Note: the PDK is modified. The flow below ran on ASAP7 with modified .lib files, in which the cells' delays, pin capacitances and power were randomly rescaled. The results are therefore not those of the original ASAP7. The other PDK files (.lef, .gds, wire RC) are unchanged.

[config.mk]
export PLATFORM = asap7
export DESIGN_NAME = fnd_count_scan_ctrl_flat
export DESIGN_NICKNAME = d
export VERILOG_FILES = /design/src/rtl/fnd_pkg.sv /design/src/rtl/fnd_count_scan_ctrl_if.sv /design/src/rtl/clk_div_tick.sv /design/src/rtl/fnd_count_scan_ctrl.sv /design/src/flat_wrapper.sv
export SDC_FILE = /design/constraint.sdc
export NUM_CORES = 1
export LEC_CHECK = 0
export BUFFER_PORTS_ARGS = -buffer_cell BUFx2_ASAP7_75t_R
export CAP_MARGIN = 25
export CORE_MARGIN = 1.5
export CORE_UTILIZATION = 50
export CORNER = WC
export DETAILED_ROUTE_END_ITERATION = 12
export PLACE_DENSITY = 0.73
export SLEW_MARGIN = 20
export SYNTH_ARGS = -nofsm -noshare
export SYNTH_HDL_FRONTEND = slang
export SYNTH_HIERARCHICAL = 1
export SYNTH_MINIMUM_KEEP_SIZE = 0
export SYNTH_SLANG_ARGS = --single-unit
export WC_NLDM_LIB_FILES = /design/modified/asap7sc7p5t_AO_RVT_SS_nldm_211120.lib /design/modified/asap7sc7p5t_INVBUF_RVT_SS_nldm_220122.lib /design/modified/asap7sc7p5t_OA_RVT_SS_nldm_211120.lib /design/modified/asap7sc7p5t_SIMPLE_RVT_SS_nldm_211120.lib /design/modified/asap7sc7p5t_SEQ_RVT_SS_nldm_220123.lib
[constraint.sdc]
# times in ps, capacitances in fF
create_clock -name i_clk -period 1940 [get_ports i_clk]
set_input_delay 97 -clock i_clk [delete_from_list [all_inputs] [get_ports i_clk]]
set_output_delay 97 -clock i_clk [all_outputs]
set_load 5 [all_outputs]
[src/rtl/fnd_pkg.sv]
// Shared types and constants for the FND stopwatch source path.
// No timing of its own: enums, common-line codes and a BCD increment helper.
package fnd_pkg;

  typedef enum logic [1:0] {
    ST_IDLE  = 2'd0,
    ST_RUN   = 2'd1,
    ST_PAUSE = 2'd2
  } state_t;

  localparam logic [3:0] FND_COM_D0 = 4'b1110;
  localparam logic [3:0] FND_COM_D1 = 4'b1101;
  localparam logic [3:0] BCD_MAX    = 4'd9;

  // Packed {tens, ones}; 99 rolls over to 00.
  function automatic logic [7:0] bcd_inc(input logic [7:0] v);
    logic [3:0] ones;
    logic [3:0] tens;
    ones = v[3:0];
    tens = v[7:4];
    if (ones < BCD_MAX) begin
      ones = ones + 4'd1;
    end else begin
      ones = 4'd0;
      tens = (tens < BCD_MAX) ? tens + 4'd1 : 4'd0;
    end
    return {tens, ones};
  endfunction

endpackage

[src/rtl/fnd_count_scan_ctrl_if.sv]
// Button/level inputs and display-side outputs of the stopwatch source block.
// Slave is the controller; master is whoever drives the buttons and reads the display.
interface fnd_count_scan_ctrl_if;
  logic       i_btnRunStop;
  logic       i_btnClear;
  logic       i_dispOff;
  logic [3:0] o_digit_a;
  logic [3:0] o_digit_b;
  logic       o_mode;
  logic       o_onOff;
  logic [3:0] o_fndCom;
  logic [1:0] o_state;

  modport master (
    output i_btnRunStop, i_btnClear, i_dispOff,
    input  o_digit_a, o_digit_b, o_mode, o_onOff, o_fndCom, o_state
  );

  modport slave (
    input  i_btnRunStop, i_btnClear, i_dispOff,
    output o_digit_a, o_digit_b, o_mode, o_onOff, o_fndCom, o_state
  );
endinterface

[src/rtl/clk_div_tick.sv]
// Modulo-DIV prescaler emitting a one-cycle tick in its terminal-count cycle.
// Clear beats enable; while disabled the count holds and no tick is produced.
module clk_div_tick #(
  parameter int DIV = 2
) (
  input  logic i_clk,
  input  logic i_reset,
  input  logic i_en,
  input  logic i_clr,
  output logic o_tick
);

  localparam int W = (DIV > 1) ? $clog2(DIV) : 1;
  localparam logic [W-1:0] LAST = W'(DIV - 1);

  logic [W-1:0] cnt;

  assign o_tick = i_en & ~i_clr & (cnt == LAST);

  always_ff @(posedge i_clk or posedge i_reset) begin
    if (i_reset) begin
      cnt <= '0;
    end else if (i_clr) begin
      cnt <= '0;
    end else if (i_en) begin
      cnt <= (cnt == LAST) ? '0 : cnt + W'(1);
    end
  end

endmodule

[src/rtl/fnd_count_scan_ctrl.sv]
// Two-digit BCD stopwatch with idle/run/pause control, digit scan and pause blink.
// All outputs come from registers; i_dispOff reaches o_onOff one cycle later.
module fnd_count_scan_ctrl
  import fnd_pkg::*;
#(
  parameter int SCAN_DIV  = 100_000,
  parameter int COUNT_DIV = 10_000_000,
  parameter int BLINK_DIV = 25_000_000
) (
  input  logic                  i_clk,
  input  logic                  i_reset,
  fnd_count_scan_ctrl_if.slave  bus
);

  state_t     state;
  state_t     state_nxt;
  logic       scan_tick;
  logic       count_tick;
  logic       blink_tick;
  logic [7:0] digits;
  logic       mode;
  logic       blink_phase;
  logic       dispoff_q;

  always_comb begin
    state_nxt = state;
    case (state)
      ST_IDLE:  if (bus.i_btnRunStop) state_nxt = ST_RUN;
      ST_RUN:   if (bus.i_btnRunStop) state_nxt = ST_PAUSE;
      ST_PAUSE: if (bus.i_btnRunStop) state_nxt = ST_RUN;
      default:  state_nxt = ST_IDLE;
    endcase
    if (bus.i_btnClear) state_nxt = ST_IDLE;
  end

  always_ff @(posedge i_clk or posedge i_reset) begin
    if (i_reset) state <= ST_IDLE;
    else         state <= state_nxt;
  end

  clk_div_tick #(.DIV(SCAN_DIV)) u_scan_div (
    .i_clk  (i_clk),
    .i_reset(i_reset),
    .i_en   (1'b1),
    .i_clr  (1'b0),
    .o_tick (scan_tick)
  );

  // Pause leaves the count prescaler untouched so resume finishes the partial period.
  clk_div_tick #(.DIV(COUNT_DIV)) u_count_div (
    .i_clk  (i_clk),
    .i_reset(i_reset),
    .i_en   (state == ST_RUN),
    .i_clr  (bus.i_btnClear | (state == ST_IDLE)),
    .o_tick (count_tick)
  );

  clk_div_tick #(.DIV(BLINK_DIV)) u_blink_div (
    .i_clk  (i_clk),
    .i_reset(i_reset),
    .i_en   (state == ST_PAUSE),
    .i_clr  (bus.i_btnClear | (state != ST_PAUSE)),
    .o_tick (blink_tick)
  );

  always_ff @(posedge i_clk or posedge i_reset) begin
    if (i_reset) begin
      digits      <= 8'h00;
      mode        <= 1'b0;
      blink_phase <= 1'b0;
      dispoff_q   <= 1'b0;
    end else begin
      mode      <= mode ^ scan_tick;
      dispoff_q <= bus.i_dispOff;
      if (bus.i_btnClear)  digits <= 8'h00;
      else if (count_tick) digits <= bcd_inc(digits);
      // Phase starts visible on every entry into pause.
      if ((state == ST_PAUSE) && (state_nxt == ST_PAUSE)) blink_phase <= blink_phase ^ blink_tick;
      else                                                 blink_phase <= 1'b0;
    end
  end

  assign bus.o_digit_a = digits[3:0];
  assign bus.o_digit_b = digits[7:4];
  assign bus.o_mode    = mode;
  assign bus.o_fndCom  = mode ? FND_COM_D1 : FND_COM_D0;
  assign bus.o_onOff   = dispoff_q | ((state == ST_PAUSE) & blink_phase);
  assign bus.o_state   = state;

endmodule

[src/flat_wrapper.sv]
// flat-port wrapper written by rule: the top's interface ports become plain ports
module fnd_count_scan_ctrl_flat import fnd_pkg::*;
#(
  parameter int SCAN_DIV  = 100_000,
  parameter int COUNT_DIV = 10_000_000,
  parameter int BLINK_DIV = 25_000_000
)
  (i_clk, i_reset, bus_i_btnRunStop, bus_i_btnClear, bus_i_dispOff, bus_o_digit_a, bus_o_digit_b, bus_o_mode, bus_o_onOff, bus_o_fndCom, bus_o_state);
  fnd_count_scan_ctrl_if bus_i ();
  input  logic i_clk;
  input  logic i_reset;
  input wire logic [$bits(bus_i.i_btnRunStop)-1:0] bus_i_btnRunStop;
  input wire logic [$bits(bus_i.i_btnClear)-1:0] bus_i_btnClear;
  input wire logic [$bits(bus_i.i_dispOff)-1:0] bus_i_dispOff;
  output wire logic [$bits(bus_i.o_digit_a)-1:0] bus_o_digit_a;
  output wire logic [$bits(bus_i.o_digit_b)-1:0] bus_o_digit_b;
  output wire logic [$bits(bus_i.o_mode)-1:0] bus_o_mode;
  output wire logic [$bits(bus_i.o_onOff)-1:0] bus_o_onOff;
  output wire logic [$bits(bus_i.o_fndCom)-1:0] bus_o_fndCom;
  output wire logic [$bits(bus_i.o_state)-1:0] bus_o_state;
  assign bus_i.i_btnRunStop = bus_i_btnRunStop;
  assign bus_i.i_btnClear = bus_i_btnClear;
  assign bus_i.i_dispOff = bus_i_dispOff;
  assign bus_o_digit_a = bus_i.o_digit_a;
  assign bus_o_digit_b = bus_i.o_digit_b;
  assign bus_o_mode = bus_i.o_mode;
  assign bus_o_onOff = bus_i.o_onOff;
  assign bus_o_fndCom = bus_i.o_fndCom;
  assign bus_o_state = bus_i.o_state;
  fnd_count_scan_ctrl #(.SCAN_DIV(SCAN_DIV), .COUNT_DIV(COUNT_DIV), .BLINK_DIV(BLINK_DIV)) u_core (.i_clk(i_clk), .i_reset(i_reset), .bus(bus_i));
endmodule
[asap7_excerpts/config.mk]
# Excerpt of asap7/config.mk
# A value set with ?= is a default, which the design's own settings replace.
export DONT_USE_CELLS          = *x1p*_ASAP7* *xp*_ASAP7*
export DONT_USE_CELLS          += SDF* ICG*
export IO_PLACER_H             ?= M4
export IO_PLACER_V             ?= M5
export PLACE_DENSITY ?= 0.60
export MIN_ROUTING_LAYER       ?= M2
export MIN_CLK_ROUTING_LAYER   ?= M4
export MAX_ROUTING_LAYER       ?= M7
[asap7_excerpts/tech.lef]
# Excerpt of asap7/lef/asap7_tech_1x_201209.lef
LAYER M1
  TYPE ROUTING ;
  DIRECTION VERTICAL ;
  PITCH 0.036 ;
  WIDTH 0.018 ;
END M1
LAYER M2
  TYPE ROUTING ;
  DIRECTION HORIZONTAL ;
  WIDTH 0.018 ;
  PITCH 0.045 0.036 ;
END M2
LAYER M3
  TYPE ROUTING ;
  DIRECTION VERTICAL ;
  PITCH 0.036 ;
  WIDTH 0.018 ;
END M3
LAYER M4
  TYPE ROUTING ;
  DIRECTION HORIZONTAL ;
  PITCH 0.048 ;
  WIDTH 0.024 ;
END M4
LAYER M5
  TYPE ROUTING ;
  DIRECTION VERTICAL ;
  PITCH 0.048 ;
  WIDTH 0.024 ;
END M5
LAYER M6
  TYPE ROUTING ;
  DIRECTION HORIZONTAL ;
  PITCH 0.064 ;
  WIDTH 0.032 ;
END M6
LAYER M7
  TYPE ROUTING ;
  DIRECTION VERTICAL ;
  PITCH 0.064 ;
  WIDTH 0.032 ;
  TYPE ROUTING ;
  DIRECTION VERTICAL ;
END M7
# Excerpt of asap7/lef/asap7sc7p5t_28_R_1x_220121a.lef
SITE asap7sc7p5t
  CLASS CORE ;
  SIZE 0.054 BY 0.270 ;
END asap7sc7p5t
[asap7_excerpts/setRC.tcl]
# Excerpt of asap7/setRC.tcl
# Resistance in kohm and capacitance in fF, per um of wire. Final timing uses extracted values instead.
set_layer_rc -layer M2 -resistance 4.62311E-02 -capacitance 1.84542E-01
set_layer_rc -layer M3 -resistance 3.63251E-02 -capacitance 1.53955E-01
set_layer_rc -layer M4 -resistance 2.03083E-02 -capacitance 1.89434E-01
set_layer_rc -layer M5 -resistance 1.93005E-02 -capacitance 1.71593E-01
set_layer_rc -layer M6 -resistance 1.18619E-02 -capacitance 1.76146E-01
set_layer_rc -layer M7 -resistance 1.25311E-02 -capacitance 1.47030E-01
set_wire_rc -signal -resistance 3.23151E-02 -capacitance 1.73323E-01
set_wire_rc -clock -resistance 5.13971E-02 -capacitance 1.44549E-01
[asap7_excerpts/modified/cells.lib]
/* modified .lib: these are not the original PDK's values */
/* An excerpt, not the whole library; the values are the modified ones that the flow read. Cells:
   for some kinds of gate, the type with the most total area after synthesis of run 1. It also
   covers part of the worst setup path after synthesis of run 1. Some of that path's arcs have their
   delay table, with only the index points near the path's slews and loads. Where several tables fit
   an arc's edges, the slowest sets its delay; tables that set no delay on this path are left out.
   The other tables are samples, cut to their first index points. All files have the units and
   conditions of the first. Other cells, attributes and tables are omitted. */
/* /design/modified/asap7sc7p5t_AO_RVT_SS_nldm_211120.lib (modified) */
library (asap7sc7p5t_AO_RVT_SS_nldm_211120) {
  delay_model : table_lookup;
  capacitive_load_unit (1,ff);
  leakage_power_unit : "1pW";
  time_unit : "1ps";
  voltage_unit : "1V";
  nom_voltage : 0.63;
  lu_table_template (delay_template_7x7_x1) {
    variable_1 : input_net_transition;
    variable_2 : total_output_net_capacitance;
  }
  cell (AO21x1_ASAP7_75t_R) {
    area : 0.08748;
    leakage_power () {
      value : 3510.25;
    }
    pin (Y) {
      direction : output;
      function : "(A1 * A2) + (B)";
      max_capacitance : 46.08;
    }
    pin (A1) {
      direction : input;
      capacitance : 0.612262;
      rise_capacitance : 0.612262;
      fall_capacitance : 0.603401;
    }
    pin (A2) {
      direction : input;
      capacitance : 0.62862;
      rise_capacitance : 0.628337;
      fall_capacitance : 0.62862;
    }
    pin (B) {
      direction : input;
      capacitance : 0.629678;
      rise_capacitance : 0.625156;
      fall_capacitance : 0.629678;
    }
  }
  cell (AOI221x1_ASAP7_75t_R) {
    area : 0.20412;
    pin (Y) {
      direction : output;
      function : "(!A1 * !B1 * !C) + (!A1 * !B2 * !C) + (!A2 * !B1 * !C) + (!A2 * !B2 * !C)";
      max_capacitance : 46.08;
      timing () {
        related_pin : "A2";
        timing_sense : negative_unate;
        timing_type : combinational;
        when : "(A1 * B1 * !B2 * !C)";
        cell_rise (delay_template_7x7_x1) {
          index_1 ("40, 80, 160");
          index_2 ("0.72, 1.44");
          values ( \
            "32.2458, 40.2438", \
            "37.5181, 46.645", \
            "43.1609, 54.4373" \
          );
        }
      }
    }
    pin (A1) {
      direction : input;
      capacitance : 0.976851;
      rise_capacitance : 0.962507;
      fall_capacitance : 0.976851;
    }
    pin (A2) {
      direction : input;
      capacitance : 0.923116;
      rise_capacitance : 0.918472;
      fall_capacitance : 0.923116;
    }
    pin (B1) {
      direction : input;
      capacitance : 0.978339;
      rise_capacitance : 0.968454;
      fall_capacitance : 0.978339;
    }
    pin (B2) {
      direction : input;
      capacitance : 0.930857;
      rise_capacitance : 0.927391;
      fall_capacitance : 0.930857;
    }
    pin (C) {
      direction : input;
      capacitance : 0.971779;
      rise_capacitance : 0.971779;
      fall_capacitance : 0.969763;
    }
  }
}
/* /design/modified/asap7sc7p5t_INVBUF_RVT_SS_nldm_220122.lib (modified) */
library (asap7sc7p5t_INVBUF_RVT_SS_nldm_211120) {
  lu_table_template (delay_template_7x7_x1) {
    variable_1 : input_net_transition;
    variable_2 : total_output_net_capacitance;
  }
  cell (BUFx2_ASAP7_75t_R) {
    area : 0.0729;
    leakage_power () {
      value : 4601.6;
    }
    pin (Y) {
      direction : output;
      function : "A";
      max_capacitance : 92.16;
    }
    pin (A) {
      direction : input;
      capacitance : 0.56728;
      rise_capacitance : 0.56728;
      fall_capacitance : 0.56714;
    }
  }
  cell (BUFx3_ASAP7_75t_R) {
    area : 0.08748;
    pin (Y) {
      direction : output;
      function : "A";
      max_capacitance : 92.16;
      timing () {
        related_pin : "A";
        timing_sense : positive_unate;
        timing_type : combinational;
        cell_fall (delay_template_7x7_x1) {
          index_1 ("10, 20, 40");
          index_2 ("1.44, 2.88, 5.76");
          values ( \
            "31.7184, 35.7822, 42.5506", \
            "36.1037, 40.1716, 46.9565", \
            "44.447, 48.484, 55.2944" \
          );
        }
      }
    }
    pin (A) {
      direction : input;
      capacitance : 0.658232;
      rise_capacitance : 0.658175;
      fall_capacitance : 0.658232;
    }
  }
  cell (INVx1_ASAP7_75t_R) {
    area : 0.04374;
    leakage_power () {
      value : 869.804;
    }
    pin (Y) {
      direction : output;
      function : "!A";
      max_capacitance : 46.08;
      timing () {
        related_pin : "A";
        timing_sense : negative_unate;
        timing_type : combinational;
        cell_fall (delay_template_7x7_x1) {
          index_1 ("40, 80, 160");
          index_2 ("2.88, 5.76");
          values ( \
            "24.2624, 34.8631", \
            "33.4611, 46.6214", \
            "45.6702, 64.3509" \
          );
        }
      }
    }
    pin (A) {
      direction : input;
      capacitance : 0.64243;
      rise_capacitance : 0.64243;
      fall_capacitance : 0.641704;
    }
  }
}
/* /design/modified/asap7sc7p5t_OA_RVT_SS_nldm_211120.lib (modified) */
library (asap7sc7p5t_OA_RVT_SS_nldm_211120) {
  lu_table_template (delay_template_7x7_x1) {
    variable_1 : input_net_transition;
    variable_2 : total_output_net_capacitance;
  }
  cell (OAI21x1_ASAP7_75t_R) {
    area : 0.11664;
    leakage_power () {
      value : 4734.84;
    }
    pin (Y) {
      direction : output;
      function : "(!A1 * !A2) + (!B)";
      max_capacitance : 46.08;
      timing () {
        related_pin : "A1";
        timing_sense : negative_unate;
        timing_type : combinational;
        cell_rise (delay_template_7x7_x1) {
          index_1 ("5, 10, 20");
          index_2 ("0.72, 1.44, 2.88");
          values ( \
            "13.1475, 17.2158, 25.2275", \
            "14.3749, 18.4239, 26.4932", \
            "17.0071, 21.0663, 29.1503" \
          );
        }
      }
    }
    pin (A1) {
      direction : input;
      capacitance : 1.24417;
      rise_capacitance : 1.24417;
      fall_capacitance : 1.23236;
    }
    pin (A2) {
      direction : input;
      capacitance : 1.05798;
      rise_capacitance : 1.05798;
      fall_capacitance : 1.05572;
    }
    pin (B) {
      direction : input;
      capacitance : 1.41275;
      rise_capacitance : 1.41163;
      fall_capacitance : 1.41275;
    }
  }
}
/* /design/modified/asap7sc7p5t_SIMPLE_RVT_SS_nldm_211120.lib (modified) */
library (asap7sc7p5t_SIMPLE_RVT_SS_nldm_211120) {
  lu_table_template (delay_template_7x7_x1) {
    variable_1 : input_net_transition;
    variable_2 : total_output_net_capacitance;
  }
  power_lut_template (power_template_7x7_x1) {
    variable_1 : input_transition_time;
    variable_2 : total_output_net_capacitance;
  }
  cell (AND3x1_ASAP7_75t_R) {
    area : 0.08748;
    leakage_power () {
      value : 2894.98;
    }
    pin (Y) {
      direction : output;
      function : "(A * B * C)";
      max_capacitance : 46.08;
      timing () {
        related_pin : "C";
        timing_sense : positive_unate;
        timing_type : combinational;
        cell_rise (delay_template_7x7_x1) {
          index_1 ("40, 80, 160");
          index_2 ("0.72, 1.44");
          values ( \
            "47.8312, 54.667", \
            "54.9158, 61.9431", \
            "65.7362, 73.0923" \
          );
        }
      }
      internal_power () {
        related_pin : "C";
        rise_power (power_template_7x7_x1) {
          index_1 ("5, 10");
          index_2 ("0.72, 1.44");
          values ( \
            "0.0775402, 0.0804216", \
            "0.0756897, 0.0785071" \
          );
        }
      }
    }
    pin (A) {
      direction : input;
      capacitance : 0.460881;
      rise_capacitance : 0.459519;
      fall_capacitance : 0.460881;
    }
    pin (B) {
      direction : input;
      capacitance : 0.429352;
      rise_capacitance : 0.429352;
      fall_capacitance : 0.421667;
    }
    pin (C) {
      direction : input;
      capacitance : 0.428688;
      rise_capacitance : 0.428688;
      fall_capacitance : 0.419518;
    }
  }
  cell (NAND2x1_ASAP7_75t_R) {
    area : 0.08748;
    leakage_power () {
      value : 1815.42;
    }
    pin (Y) {
      direction : output;
      function : "(!A) + (!B)";
      max_capacitance : 46.08;
      timing () {
        related_pin : "A";
        timing_sense : negative_unate;
        timing_type : combinational;
        cell_rise (delay_template_7x7_x1) {
          index_1 ("5, 10, 20");
          index_2 ("0.72, 1.44, 2.88");
          values ( \
            "16.002, 21.076, 31.0102", \
            "17.7597, 22.8772, 32.8527", \
            "21.5415, 26.628, 36.6038" \
          );
        }
      }
    }
    pin (A) {
      direction : input;
      capacitance : 0.832409;
      rise_capacitance : 0.832409;
      fall_capacitance : 0.803178;
    }
    pin (B) {
      direction : input;
      capacitance : 0.832;
      rise_capacitance : 0.831917;
      fall_capacitance : 0.832;
    }
  }
  cell (NOR2x1_ASAP7_75t_R) {
    area : 0.08748;
    leakage_power () {
      value : 2055.85;
    }
    pin (Y) {
      direction : output;
      function : "(!A * !B)";
      max_capacitance : 46.08;
      timing () {
        related_pin : "A";
        timing_sense : negative_unate;
        timing_type : combinational;
        cell_rise (delay_template_7x7_x1) {
          index_1 ("10, 20, 40, 80");
          index_2 ("0.72, 1.44");
          values ( \
            "18.3806, 23.9085", \
            "21.7146, 27.2837", \
            "26.3089, 32.932", \
            "31.6903, 40.0944" \
          );
        }
      }
    }
    pin (A) {
      direction : input;
      capacitance : 1.15645;
      rise_capacitance : 1.1231;
      fall_capacitance : 1.15645;
    }
    pin (B) {
      direction : input;
      capacitance : 1.17545;
      rise_capacitance : 1.17545;
      fall_capacitance : 1.17334;
    }
  }
  cell (OR3x1_ASAP7_75t_R) {
    area : 0.08748;
    leakage_power () {
      value : 1430.07;
    }
    pin (Y) {
      direction : output;
      function : "(A) + (B) + (C)";
      max_capacitance : 46.08;
      internal_power () {
        related_pin : "C";
        rise_power (power_template_7x7_x1) {
          index_1 ("5, 10");
          index_2 ("0.72, 1.44");
          values ( \
            "0.0645734, 0.0668895", \
            "0.0632827, 0.0655995" \
          );
        }
      }
    }
    pin (A) {
      direction : input;
      capacitance : 0.483278;
      rise_capacitance : 0.483278;
      fall_capacitance : 0.482626;
    }
    pin (B) {
      direction : input;
      capacitance : 0.449595;
      rise_capacitance : 0.443792;
      fall_capacitance : 0.449595;
    }
    pin (C) {
      direction : input;
      capacitance : 0.450053;
      rise_capacitance : 0.442191;
      fall_capacitance : 0.450053;
    }
  }
  cell (OR5x1_ASAP7_75t_R) {
    area : 0.11664;
    pin (Y) {
      direction : output;
      function : "(A) + (B) + (C) + (D) + (E)";
      max_capacitance : 46.08;
      timing () {
        related_pin : "D";
        timing_sense : positive_unate;
        timing_type : combinational;
        cell_fall (delay_template_7x7_x1) {
          index_1 ("10, 20, 40, 80");
          index_2 ("0.72, 1.44, 2.88");
          values ( \
            "84.0978, 92.5309, 105.834", \
            "86.4195, 94.8509, 108.166", \
            "90.3366, 98.7612, 112.067", \
            "97.085, 105.517, 118.782" \
          );
        }
      }
    }
    pin (A) {
      direction : input;
      capacitance : 0.425091;
      rise_capacitance : 0.425091;
      fall_capacitance : 0.423259;
    }
    pin (B) {
      direction : input;
      capacitance : 0.38257;
      rise_capacitance : 0.377083;
      fall_capacitance : 0.38257;
    }
    pin (C) {
      direction : input;
      capacitance : 0.381211;
      rise_capacitance : 0.374067;
      fall_capacitance : 0.381211;
    }
    pin (D) {
      direction : input;
      capacitance : 0.382337;
      rise_capacitance : 0.373923;
      fall_capacitance : 0.382337;
    }
    pin (E) {
      direction : input;
      capacitance : 0.41507;
      rise_capacitance : 0.405785;
      fall_capacitance : 0.41507;
    }
  }
  cell (TIEHIx1_ASAP7_75t_R) {
    area : 0.04374;
    leakage_power () {
      value : 1.45579;
    }
    pin (H) {
      direction : output;
      function : "1";
    }
  }
  cell (XOR2x2_ASAP7_75t_R) {
    area : 0.16038;
    leakage_power () {
      value : 4542.31;
    }
    pin (Y) {
      direction : output;
      function : "(A * !B) + (!A * B)";
      max_capacitance : 92.16;
      timing () {
        related_pin : "A";
        timing_sense : positive_unate;
        timing_type : combinational;
        when : "!B";
        cell_rise (delay_template_7x7_x1) {
          index_1 ("5, 10");
          index_2 ("1.44, 2.88, 5.76");
          values ( \
            "31.4247, 37.2331, 47.2408", \
            "32.8103, 38.6063, 48.607" \
          );
        }
      }
    }
    pin (A) {
      direction : input;
      capacitance : 0.923508;
      rise_capacitance : 0.854023;
      fall_capacitance : 0.923508;
    }
    pin (B) {
      direction : input;
      capacitance : 0.98226;
      rise_capacitance : 0.98226;
      fall_capacitance : 0.973536;
    }
  }
}
/* /design/modified/asap7sc7p5t_SEQ_RVT_SS_nldm_220123.lib (modified) */
library (asap7sc7p5t_SEQ_RVT_SS_nldm_220123) {
  lu_table_template (delay_template_7x7) {
    variable_1 : input_net_transition;
    variable_2 : total_output_net_capacitance;
  }
  power_lut_template (passive_power_template_7x1) {
    variable_1 : input_transition_time;
  }
  cell (DFFASRHQNx1_ASAP7_75t_R) {
    area : 0.37908;
    leakage_power () {
      value : 4885.36;
    }
    pin (QN) {
      direction : output;
      function : "IQN";
      max_capacitance : 46.08;
      timing () {
        related_pin : "CLK";
        timing_sense : non_unate;
        timing_type : rising_edge;
        cell_fall (delay_template_7x7) {
          index_1 ("5, 10");
          index_2 ("2.88, 5.76");
          values ( \
            "89.3488, 107.022", \
            "90.945, 108.606" \
          );
        }
      }
    }
    pin (CLK) {
      direction : input;
      capacitance : 0.525118;
      rise_capacitance : 0.525118;
      fall_capacitance : 0.524409;
      internal_power () {
        when : "(!D * !RESETN * !SETN * !QN)";
        rise_power (passive_power_template_7x1) {
          index_1 ("5, 10");
          values ( \
            "0.186796, 0.185412" \
          );
        }
      }
    }
    pin (D) {
      direction : input;
      capacitance : 0.638651;
      rise_capacitance : 0.638651;
      fall_capacitance : 0.631249;
    }
    pin (RESETN) {
      direction : input;
      capacitance : 0.85187;
      rise_capacitance : 0.85187;
      fall_capacitance : 0.84829;
    }
    pin (SETN) {
      direction : input;
      capacitance : 1.24196;
      rise_capacitance : 1.24196;
      fall_capacitance : 1.24134;
    }
    ff (IQN,IQNN) {
      clear : "!SETN";
      clocked_on : "CLK";
      next_state : "!D";
      preset : "!RESETN";
    }
  }
}
The following results are with the modified .lib, not the original.
# Word level (Yosys, flattened, before mapping)
# Cells that the tools add are included.
[word_totals]
mem_count = 0
mem_bits_rw = 0
latch_bits = 0
romBits = 0
inputBits = 5
regBits = 79
output_inout_bits = 16
[op_classes]
n_div = 0
shift = 0
n_mul = 0
bitwise = 12
eq_ne = 8
add_sub_neg = 5
n_mux = 18
reduce_logical = 7
n_lt_le_gt_ge = 2
[op_table]
columns = ["op", "n"]
rows = [
  ["$mux 25", 3],
  ["$mux 24", 3],
  ["$add 25x1->25 const B", 1],
  ["$eq 25x25->1 const B", 1],
  ["$add 24x1->24 const B", 1],
  ["$eq 24x24->1 const B", 1],
  ["$add 17x1->17 const B", 1],
  ["$eq 17x17->1 const B", 1],
  ["$mux 17", 1],
  ["$mux 8", 2],
  ["$mux 4", 3],
  ["$add 4x1->4 const B", 2],
  ["$lt 4x4->1 const B", 2],
  ["$mux 2", 4],
  ["$reduce_bool 2->1", 3],
  ["$and 1x1->1", 5],
  ["$eq 2x2->1 const B", 2],
  ["$ne 2x2->1 const B", 2],
  ["$pmux 2 s2", 1],
  ["$or 1x1->1", 3],
  ["$eq 2x1->1 const B", 1],
  ["$logic_not 2->1", 1],
  ["$not 1->1", 2],
  ["$reduce_and 2->1", 1],
  ["other kinds (4)", 5],
]

# Longest topological paths before layout
# Gate-level depths: netlist of run 1.
[depth]
depth_word = 7
depth_mapped = 10
ltp_nobuf = 8

# Hierarchy
# Netlist of run 1, hierarchy kept.
[modules_own_cells]
columns = ["module", "n_inst", "area_each_um2", "cells_per_inst", "seq_area_each_um2"]
rows = [
  ["clk_div_tick (u_core.u_blink_div)", 1, 21.345, 147, 9.477],
  ["clk_div_tick (u_core.u_count_div)", 1, 20.150, 136, 9.098],
  ["clk_div_tick (u_core.u_scan_div)", 1, 15.732, 111, 6.444],
  ["fnd_count_scan_ctrl", 1, 11.810, 88, 4.928],
]

# Least setup slack after synthesis of run 1
# No wires, ideal clock.
[synth_timing]
path_kind = "register -> register"
start = "register u_core.u_count_div.cnt[3]"
end = "register u_core.digits[5]"
arrival_time_ps = 619.0
period_less_slack_ps = 655.2
required_ps = 1903.8
setup_time_ps = 36.2
path_slack_ps = 1284.8
stages_incl_launch_ff = 11
path_cell_list = "DFFASRHQNx1 -> OR5x1 -> BUFx3 -> NOR2x1 -> AND4x1 -> BUFx2 -> AND3x1 -> BUFx2 -> INVx1 -> OR5x1 -> AOI221x1"
[synth_via]
elab_chain_cells = 4
[synth_rtl]
columns = ["element", "line", "text"]
rows = [
  ["start: declaration", "clk_div_tick.sv:16", "logic [W-1:0] cnt;"],
  ["start signal: assignment", "clk_div_tick.sv:26", "cnt <= (cnt == LAST) ? '0 : cnt + W'(1);"],
  ["$eq 24x24->1", "clk_div_tick.sv:18", "assign o_tick = i_en & ~i_clr & (cnt == LAST);"],
  ["$and 1x1->1", "clk_div_tick.sv:18", ""],
  ["net u_core.count_tick", "fnd_count_scan_ctrl.sv:18", "logic count_tick;"],
  ["$reduce_bool 2->1 (no source line)", "-", ""],
  ["$reduce_and 2->1 (no source line)", "-", ""],
  ["end signal: assignment", "fnd_count_scan_ctrl.sv:76", "else if (count_tick) digits <= bcd_inc(digits);"],
  ["end: declaration", "fnd_count_scan_ctrl.sv:20", "logic [7:0] digits;"],
]
# The timed path passes the listed nets, and every way through them passes these cells.
# A chain may end at the register's enable or synchronous reset.

# Worst setup path after layout of run 1
# Ends and elaborated chain as after synthesis.

# The excerpt's cells in the synthesized netlist of run 1
[synth_cells_by_type]
columns = ["cell", "n", "total_area_um2"]
rows = [
  ["DFFASRHQNx1", 79, 29.947],
  ["OR3x1", 43, 3.762],
  ["AND3x1", 34, 2.974],
  ["XOR2x2", 18, 2.887],
  ["INVx1", 54, 2.362],
  ["NOR2x1", 24, 2.100],
  ["OR5x1", 18, 2.100],
  ["OAI21x1", 15, 1.750],
  ["BUFx2", 15, 1.094],
  ["NAND2x1", 11, 0.962],
  ["AO21x1", 10, 0.875],
  ["AOI221x1", 1, 0.204],
  ["BUFx3", 2, 0.175],
  ["TIEHIx1", 4, 0.175],
  ["types not in the excerpt (24)", 154, 17.671],
  ["all cells", 482, 69.036],
]

# Cell delays on the worst setup path before layout of run 1
# No wires, ideal clock.
[synth_path_start]
path_kind = "register -> register"
launch_clock_arrival_ps = 0.0
[synth_arcs]
columns = ["cell", "arc", "edges", "input_slew_ps", "fanout", "output_load_fF", "cell_delay_ps"]
rows = [
  ["DFFASRHQNx1", "CLK->QN", "rise->fall", 0.0, 4, 2.98, 88.4],
  ["OR5x1", "D->Y", "fall->fall", 52.5, 1, 0.66, 91.7],
  ["BUFx3", "A->Y", "fall->fall", 30.5, 7, 4.47, 48.3],
  ["NOR2x1", "A->Y", "fall->rise", 27.1, 1, 0.43, 20.9],
  ["AND4x1", "C->Y", "rise->rise", 22.5, 1, 0.57, 52.3],
  ["BUFx2", "A->Y", "rise->rise", 24.3, 7, 4.57, 50.8],
  ["AND3x1", "C->Y", "rise->rise", 45.8, 1, 0.57, 47.4],
  ["BUFx2", "A->Y", "rise->rise", 22.3, 9, 5.48, 53.7],
  ["INVx1", "A->Y", "rise->fall", 53.3, 5, 3.28, 28.9],
  ["OR5x1", "D->Y", "fall->fall", 33.0, 2, 2.17, 104.1],
  ["AOI221x1", "A2->Y", "fall->rise", 49.8, 1, 0.64, 32.6],
]
[synth_capture]
arrival_time_ps = 619.0
required_ps = 1903.8
path_slack_ps = 1284.8

The following results are with the modified .lib, not the original.
==> results of run 1 <==
==> layer usage <==
metal	wire length, µm	track usage (%)	up-vias
M7	0	0	-
M2	464	16.5	2690
M3	600	13.8	280
M6	0	0	0
M5	20	2.17	0
M1	-	-	1806
M4	117	2.51	17
==> report_power, final <==
| group | total (mW) | switching (mW) | internal, mW |
|---|---|---|---|
| logic | 0.00676 | 0.00400 | 0.00170 |
| registers | 0.0191 | 0.000464 | 0.0185 |
| clock network | 0.0320 | 0.0153 | 0.0166 |
==> critical path, stage by stage (launching register included) <==
cell and delay, ps:
DFFASRHQNx1 104, OR5x1 133, NOR2x1 30, AND4x1 95, AND3x1 109, INVx1 47, OR5x1 111, AOI221x1 35
==> cells in the mapped netlist, types with 3 or more instances <==
| master | count |
|---|---|
| AOI21x1 | 5 |
| OR5x1 | 18 |
| AND2x2 | 28 |
| XNOR2x2 | 17 |
| OR2x2 | 13 |
| OAI21x1 | 15 |
| AND4x2 | 3 |
| AND3x1 | 34 |
| AO21x1 | 10 |
| AND4x1 | 6 |
| NOR2x1 | 24 |
| TIEHIx1 | 4 |
| XOR2x2 | 18 |
| OA21x2 | 14 |
| AND3x2 | 4 |
| NAND2x1 | 11 |
| NOR3x1 | 6 |
| BUFx2 | 15 |
| DFFASRHQNx1 | 79 |
| OR4x2 | 3 |
| AO31x2 | 3 |
| INVx1 | 54 |
| OR4x1 | 32 |
| AND5x1 | 3 |
| OA211x2 | 3 |
| OR3x1 | 43 |
==> placed cells by master, fill, tap and decap left out, types with 4 or more instances in the layout <==
cell type and instances:
BUFx4 9, OAI21x1 15, AND4x1 6, AOI21x1 5, BUFx2 23, DFFASRHQNx1 79, OR3x1 43, AND2x2 28
TIEHIx1 82, NOR3x1 6, OR2x2 13, NOR2x1 24, OR5x1 18, INVx1 54, OR4x1 32, XNOR2x2 17
AO21x1 10, XOR2x2 18, TIELOx1 4, AND3x1 34, AND3x2 4, OA21x2 14, NAND2x1 11
==> cells by family after synthesis <==
| kind of cell | count (synthesis) |
|---|---|
| xor+xnor | 35 |
| flops | 79 |
| simple gates | 232 |
| other cells | 5 |
| buf+inv | 72 |
| compound gates | 59 |
==> cell type report <==
cell class	count	area (µm²)	area share (%)
Clock buffer	12	1.55	2.00
Clock inverter	4	0.321	0.414
Inverter	54	2.36	3.05
Multi-Input combinational cell	326	35.1	45.3
Sequential cell	79	29.9	38.7
Tap cell	86	2.51	3.24
Tie cell	86	3.76	4.86
Timing Repair Buffer	24	1.90	2.45
==> registers in the layout, summed over array words and instances, names as in the netlist <==
register                cells
u_core/u_count_div/cnt     24
u_core/u_blink_div/cnt     25
u_core/u_scan_div/cnt      17
u_core/dispoff_q            1
u_core/blink_phase          1
u_core/bus.o_state          2
u_core/digits               8
u_core/bus.o_mode           1
==> how the worst max path moves through the flow <==
stage	to	slack, ps	depth (start not counted)
finish	u_core/digits[5]$_DFFE_PP0P_	1243	7
global route	u_core/digits[5]$_DFFE_PP0P_	1219	7
floorplan	u_core/digits[5]$_DFFE_PP0P_	1285	10
CTS	u_core/digits[5]$_DFFE_PP0P_	1247	7
detailed placement	u_core/digits[5]$_DFFE_PP0P_	1255	7
global placement	u_core/digits[5]$_DFFE_PP0P_	1264	7
==> what timing repair did <==
item / in CTS / in global routing
hold buffers: 1 / 1
hold endpoints to repair: 1 / 1
setup endpoints to repair: 0 / 0
==> impl_metrics.json, run 1 <==
{
  "status": "finished, final reports clean",
  "crit_path_end_kind": "flip-flop",
  "yosys_register_bits": 79,
  "synthAdderAreaFrac_pct": 0,
  "synth_area_leaders": "DFFASRHQNx1, OR3x1, OR4x1, AND3x1, XOR2x2",
  "final_cells": 671,
  "dr.pass1.iters": 4,
  "hold_viol": 0,
  "wl_per_cell_um": 1.79,
  "cts_tree": "built",
  "min-delay-start": "bus_i_btnRunStop",
  "drv_slew": 0,
  "synth_comb_area_leader": "simple AND/OR/NAND/NOR gates",
  "preCtsSetupSlack_ps": 1255,
  "hold_path_depth": 3,
  "regToRegEndpoint": "u_core/digits[5]$_DFFE_PP0P_",
  "place.gp.congestion": 0.538,
  "vias": 4793,
  "stdcell_area_um2": 77.4,
  "cts_made_buffers": 9,
  "grt_overflow_total": 0,
  "first_global_vias": 4295,
  "coreArea_um2": 136,
  "r2r_start": "u_core/u_count_div/cnt[3]$_DFFE_PP0P_",
  "ant_nets": 0,
  "die_h_um": 14.8,
  "synthFlopType": "DFFASRHQNx1",
  "worstSetupStartpointType": "flip-flop",
  "netlist_area_um2": 69.0,
  "worstHoldPathType": "primary input to flip-flop",
  "h-tree-depth": 3,
  "synth_cells": 482,
  "async_reset_ff_share_pct": 100,
  "syn_to_final_growth_pct": 12.2,
  "postCtsSetupRepairBufs": 0,
  "clkLatencyLatePin_ps": 122,
  "clk_path_buf_depth": 2,
  "drive_gt1_share_pct": 26.0,
  "die_x_um": 14.8,
  "yosys.cell_types.count": 38,
  "io_pins": 21,
  "grt_pass1_wl_um": 2030,
  "min_period_ps": 697,
  "dpl_cell_area_um2": 75.1,
  "fillerInstances": 708,
  "num-nets-final": 585,
  "synth_simple_gate_area_share_pct": 32.4,
  "synth_area_leader_cell": "DFFASRHQNx1",
  "max_freq_mhz": 1430,
  "dp_hpwl_um": 868,
  "power_leakage_nw": 1310,
  "clock_skew_ps": 10.7,
  "drc_errors": 0,
  "finalCritPeriodShare_pct": 35.9,
  "reg2regPathDepth": 7,
  "cts.sinks": 79,
  "arrival_ps": 789,
  "finalPower_uw": 57.9,
  "hold_end": "u_core/blink_phase$_DFF_PP0_",
  "final_util_pct": 56.9,
  "ys_seq_area_share_pct": 43.4,
  "hold_slack_ps": 21.4,
  "layout_setup_ws_ps": 1243,
  "crit_path_max_fanout": 9,
  "dieArea_um2": 218,
  "drv_cap": 0,
  "max_slew_margin_pct": 27.2,
  "cts_resized": 0,
  "tightestPinTransition_ps": 233,
  "dp.cells": 651,
  "power_density_nw_per_um2": 747,
  "path_clk_slew_ps": 51,
  "rsz0062_at_grt": "no",
  "wl_um": 1200,
  "synth_compound_area_share_pct": 10.3,
  "path_class": "flip-flop to flip-flop",
  "ir_worst_vdd_v": 0.000538,
  "r2r_setup_slack_ps": 1243,
  "setup.worst_path.start": "u_core/u_count_div/cnt[3]$_DFFE_PP0P_",
  "cts-root-buf": "BUFx4",
  "initial_core_util_pct": 50.7,
  "synth-xor-area-share_pct": 8.13,
  "drt_iter0_drc": 185,
  "placementRows": 43,
  "syn_area_per_cell_um2": 0.143,
  "required_ps": 2032,
  "yosysWarningCount": 36,
  "via_per_inst": 7.14,
  "num_antenna_cells": 0,
  "setup_violations": 0,
  "fin_setup_tns_ps": 0,
  "io_buffers": 18,
  "grt_usage_pct": 7.14,
  "yosysTopAreaCellShare_pct": 43.4,
  "grt_max_degree": 26
}
Note: power is estimated with default switching activity, not from simulation.
==> run 2: changes to the inputs <==
==> constraint.sdc (replaced) <==
# times in ps, capacitances in fF
create_clock -name i_clk -period 720 [get_ports i_clk]
set_input_delay 36 -clock i_clk [delete_from_list [all_inputs] [get_ports i_clk]]
set_output_delay 36 -clock i_clk [all_outputs]
set_load 5 [all_outputs]
The following results are with the modified .lib, not the original.
==> run 2 against run 1 <==
- clock power rose by 120%
- fmax rose by 8.9%
- wire length rose by 2.2%
- sequential power rose to 2.7 times the previous value
- worst hold slack got worse by 4.4 ps
- combinational power rose to 2.6 times the previous value
- critical path type unchanged
- largest cell class unchanged
- highest routed layer unchanged
==> impl_metrics.json, run 2 (same netlist as run 1, synthesis figures left out) <==
{
  "ir_worst_vdd_v": 0.000868,
  "die_h_um": 14.8,
  "initial_core_util_pct": 50.7,
  "crit_path_max_fanout": 7,
  "io_pins": 21,
  "worstHoldPathType": "primary input to flip-flop",
  "setup_violations": 0,
  "cp_slowest_cell": "OR5x1",
  "clkPwrFrac_pct": 50.7,
  "dp_hpwl_um": 894,
  "crit_path_cell_trace": "OR5x1 -> OR5x1 -> OR5x1 -> OR5x1 -> AOI21x1 -> OA21x2",
  "route.m3.wl_um": 631,
  "num_antenna_cells": 0,
  "drc_errors": 0,
  "clk_path_buf_depth": 2,
  "max_slew_margin_pct": 28.2,
  "grt_pass1_wl_um": 2060,
  "wl_per_cell_um": 1.80,
  "stdcell_area_um2": 77.9,
  "grt_max_degree": 26,
  "dpl_cell_area_um2": 75.3,
  "vias": 4812,
  "layout_commonest_cell": "TIEHIx1",
  "status": "finished, final reports clean",
  "intPower_uw": 86.4,
  "final_util_pct": 57.3,
  "cpMostUsedCell": "OR5x1",
  "coreArea_um2": 136,
  "ff_latch_area_um2": 29.9,
  "drv_cap": 0,
  "placementRows": 43,
  "reg_top3": "u_core/u_blink_div/cnt: 25 flops, u_core/u_count_div/cnt: 24 flops, u_core/u_scan_div/cnt: 17 flops",
  "multi_input_area_um2": 35.1,
  "path_class": "flip-flop to flip-flop",
  "drv_slew": 0,
  "power_leakage_nw": 1320,
  "max_stage_delay_ps": 133,
  "switching_power_uw": 51.7,
  "drt_iter0_drc": 169,
  "clkLatencyLatePin_ps": 120,
  "rsz0062_at_grt": "no",
  "cts_tree": "built",
  "dieArea_um2": 218,
  "drive_gt1_share_pct": 27.5,
  "h-tree-depth": 3,
  "syn_to_final_growth_pct": 12.8,
  "largest_reg_flops": 25,
  "tightestPinTransition_ps": 230,
  "wirelength_m2_um": 476,
  "fin_setup_tns_ps": 0,
  "cts-root-buf": "BUFx4",
  "ant_nets": 0,
  "arrival_ps": 733,
  "io_buffers": 18,
  "via_per_inst": 7.05,
  "postCtsSetupRepairBufs": 0,
  "cts.sinks": 79,
  "die_x_um": 14.8,
  "grt_usage_pct": 7.19,
  "power_density_nw_per_um2": 1790,
  "grt_overflow_total": 0,
  "max_freq_mhz": 1560,
  "path_clk_slew_ps": 48,
  "layout_common_cells": "TIEHIx1, DFFASRHQNx1, INVx1",
  "first_global_vias": 4397,
  "top_register": "u_core/u_blink_div/cnt",
  "hold_viol": 0,
  "fillerInstances": 696,
  "wl_um": 1230,
  "dr.pass1.iters": 3,
  "wl_m4_um": 99,
  "place.gp.congestion": 0.555,
  "min_period_ps": 640,
  "p_comb_share_pct": 12.5,
  "worstSetupStartpointType": "flip-flop",
  "cts_made_buffers": 9,
  "finalCritPeriodShare_pct": 88.9,
  "required_ps": 813,
  "p_seq_share_pct": 36.8,
  "swShare_pct": 37.1,
  "clock_skew_ps": 9.04,
  "num-nets-final": 597,
  "crit_path_end_kind": "flip-flop"
}
[run 2: changes by cell type in the layout (fill, tap and decap cells not counted), sizes merged]
cell | previous run | this run
BUF | 36 | 49
INV | 58 | 57
[run 2: final timing paths]
| path | from | end | slack, ps | cells after the start |
|---|---|---|---|---|
| worst max-delay path | u_core/u_count_div/cnt[3]$_DFFE_PP0P_ | u_core/u_count_div/cnt[19]$_DFFE_PP0P_ | 80 | 6 |
| worst min-delay path | bus_i_btnRunStop | u_core/bus.o_state[1]$_DFF_PP0_ | 17 | 5 |
| worst max register to register | u_core/u_count_div/cnt[3]$_DFFE_PP0P_ | u_core/u_count_div/cnt[19]$_DFFE_PP0P_ | 80 | 6 |
| worst min register to register | u_core/u_scan_div/cnt[11]$_DFFE_PP0P_ | u_core/u_scan_div/cnt[11]$_DFFE_PP0P_ | 85 | 1 |
| max in group asynchronous | i_reset | u_core/u_blink_div/cnt[10]$_DFFE_PP0P_ | 538 | 7 |
| min in group asynchronous | i_reset | u_core/u_blink_div/cnt[24]$_DFFE_PP0P_ | 38 | 5 |
[run 2: layer usage]
| layer | GRT usage [%] | up-vias | part of all wire [%] |
|---|---|---|---|
| M1 | - | 1830 | - |
| M2 | 16.3 | 2713 | 39 |
| M3 | 14.6 | 246 | 51 |
| M4 | 1.96 | 23 | 8.1 |
| M5 | 2.22 | 0 | 1.8 |
| M6 | 0 | 0 | 0 |
| M7 | 0 | - | 0 |
[run 2: power groups by stage]
stage | logic [mW] | clock network (mW) | registers [mW]
final | 0.0174 | 0.0707 | 0.0513
after detailed placement | 0.0157 | 0 | 0.0530
after global placement | 0.0156 | 0 | 0.0530
after CTS | 0.0166 | 0.0709 | 0.0513
after global routing | 0.0185 | 0.0745 | 0.0514
after floorplan | 0.0139 | 0 | 0.0528
[run 2: layout make-up]
type / instances / share of cell area, %
Inverter: 54 / 3.03
Clock inverter: 3 / 0.318
Multi-Input combinational cell: 326 / 45.0
Timing Repair Buffer: 36 / 3.56
Sequential cell: 79 / 38.4
Tap cell: 86 / 3.22
Clock buffer: 13 / 1.55
Tie cell: 86 / 4.83
[run 2: worst max-delay path: cells and delay by family, from the launching register on]
kind,cells,cell delay (ps)
simple gates,4,451
compound gates,2,58
flops,1,104
[run 2: per-stage QoR]
step / std cells / hold WS [ps] / power (mW) / worst slack, ps
after global placement: 654 / 52.4 / 0.0686 / 98.9
after detailed placement: 654 / 51.0 / 0.0687 / 91.8
after global routing: 683 / 11.6 / 0.144 / 68.2
after floorplan: 563 / 19.8 / 0.0667 / 64.8
final: 683 / 17.0 / 0.139 / 80.2
after CTS: 680 / 9.16 / 0.139 / 81.1
[run 2: timing repair]
action | CTS | global route
endpoints found under the hold margin | 37 | 6
hold buffers | 10 | 1
gates resized for setup | 0 | 0
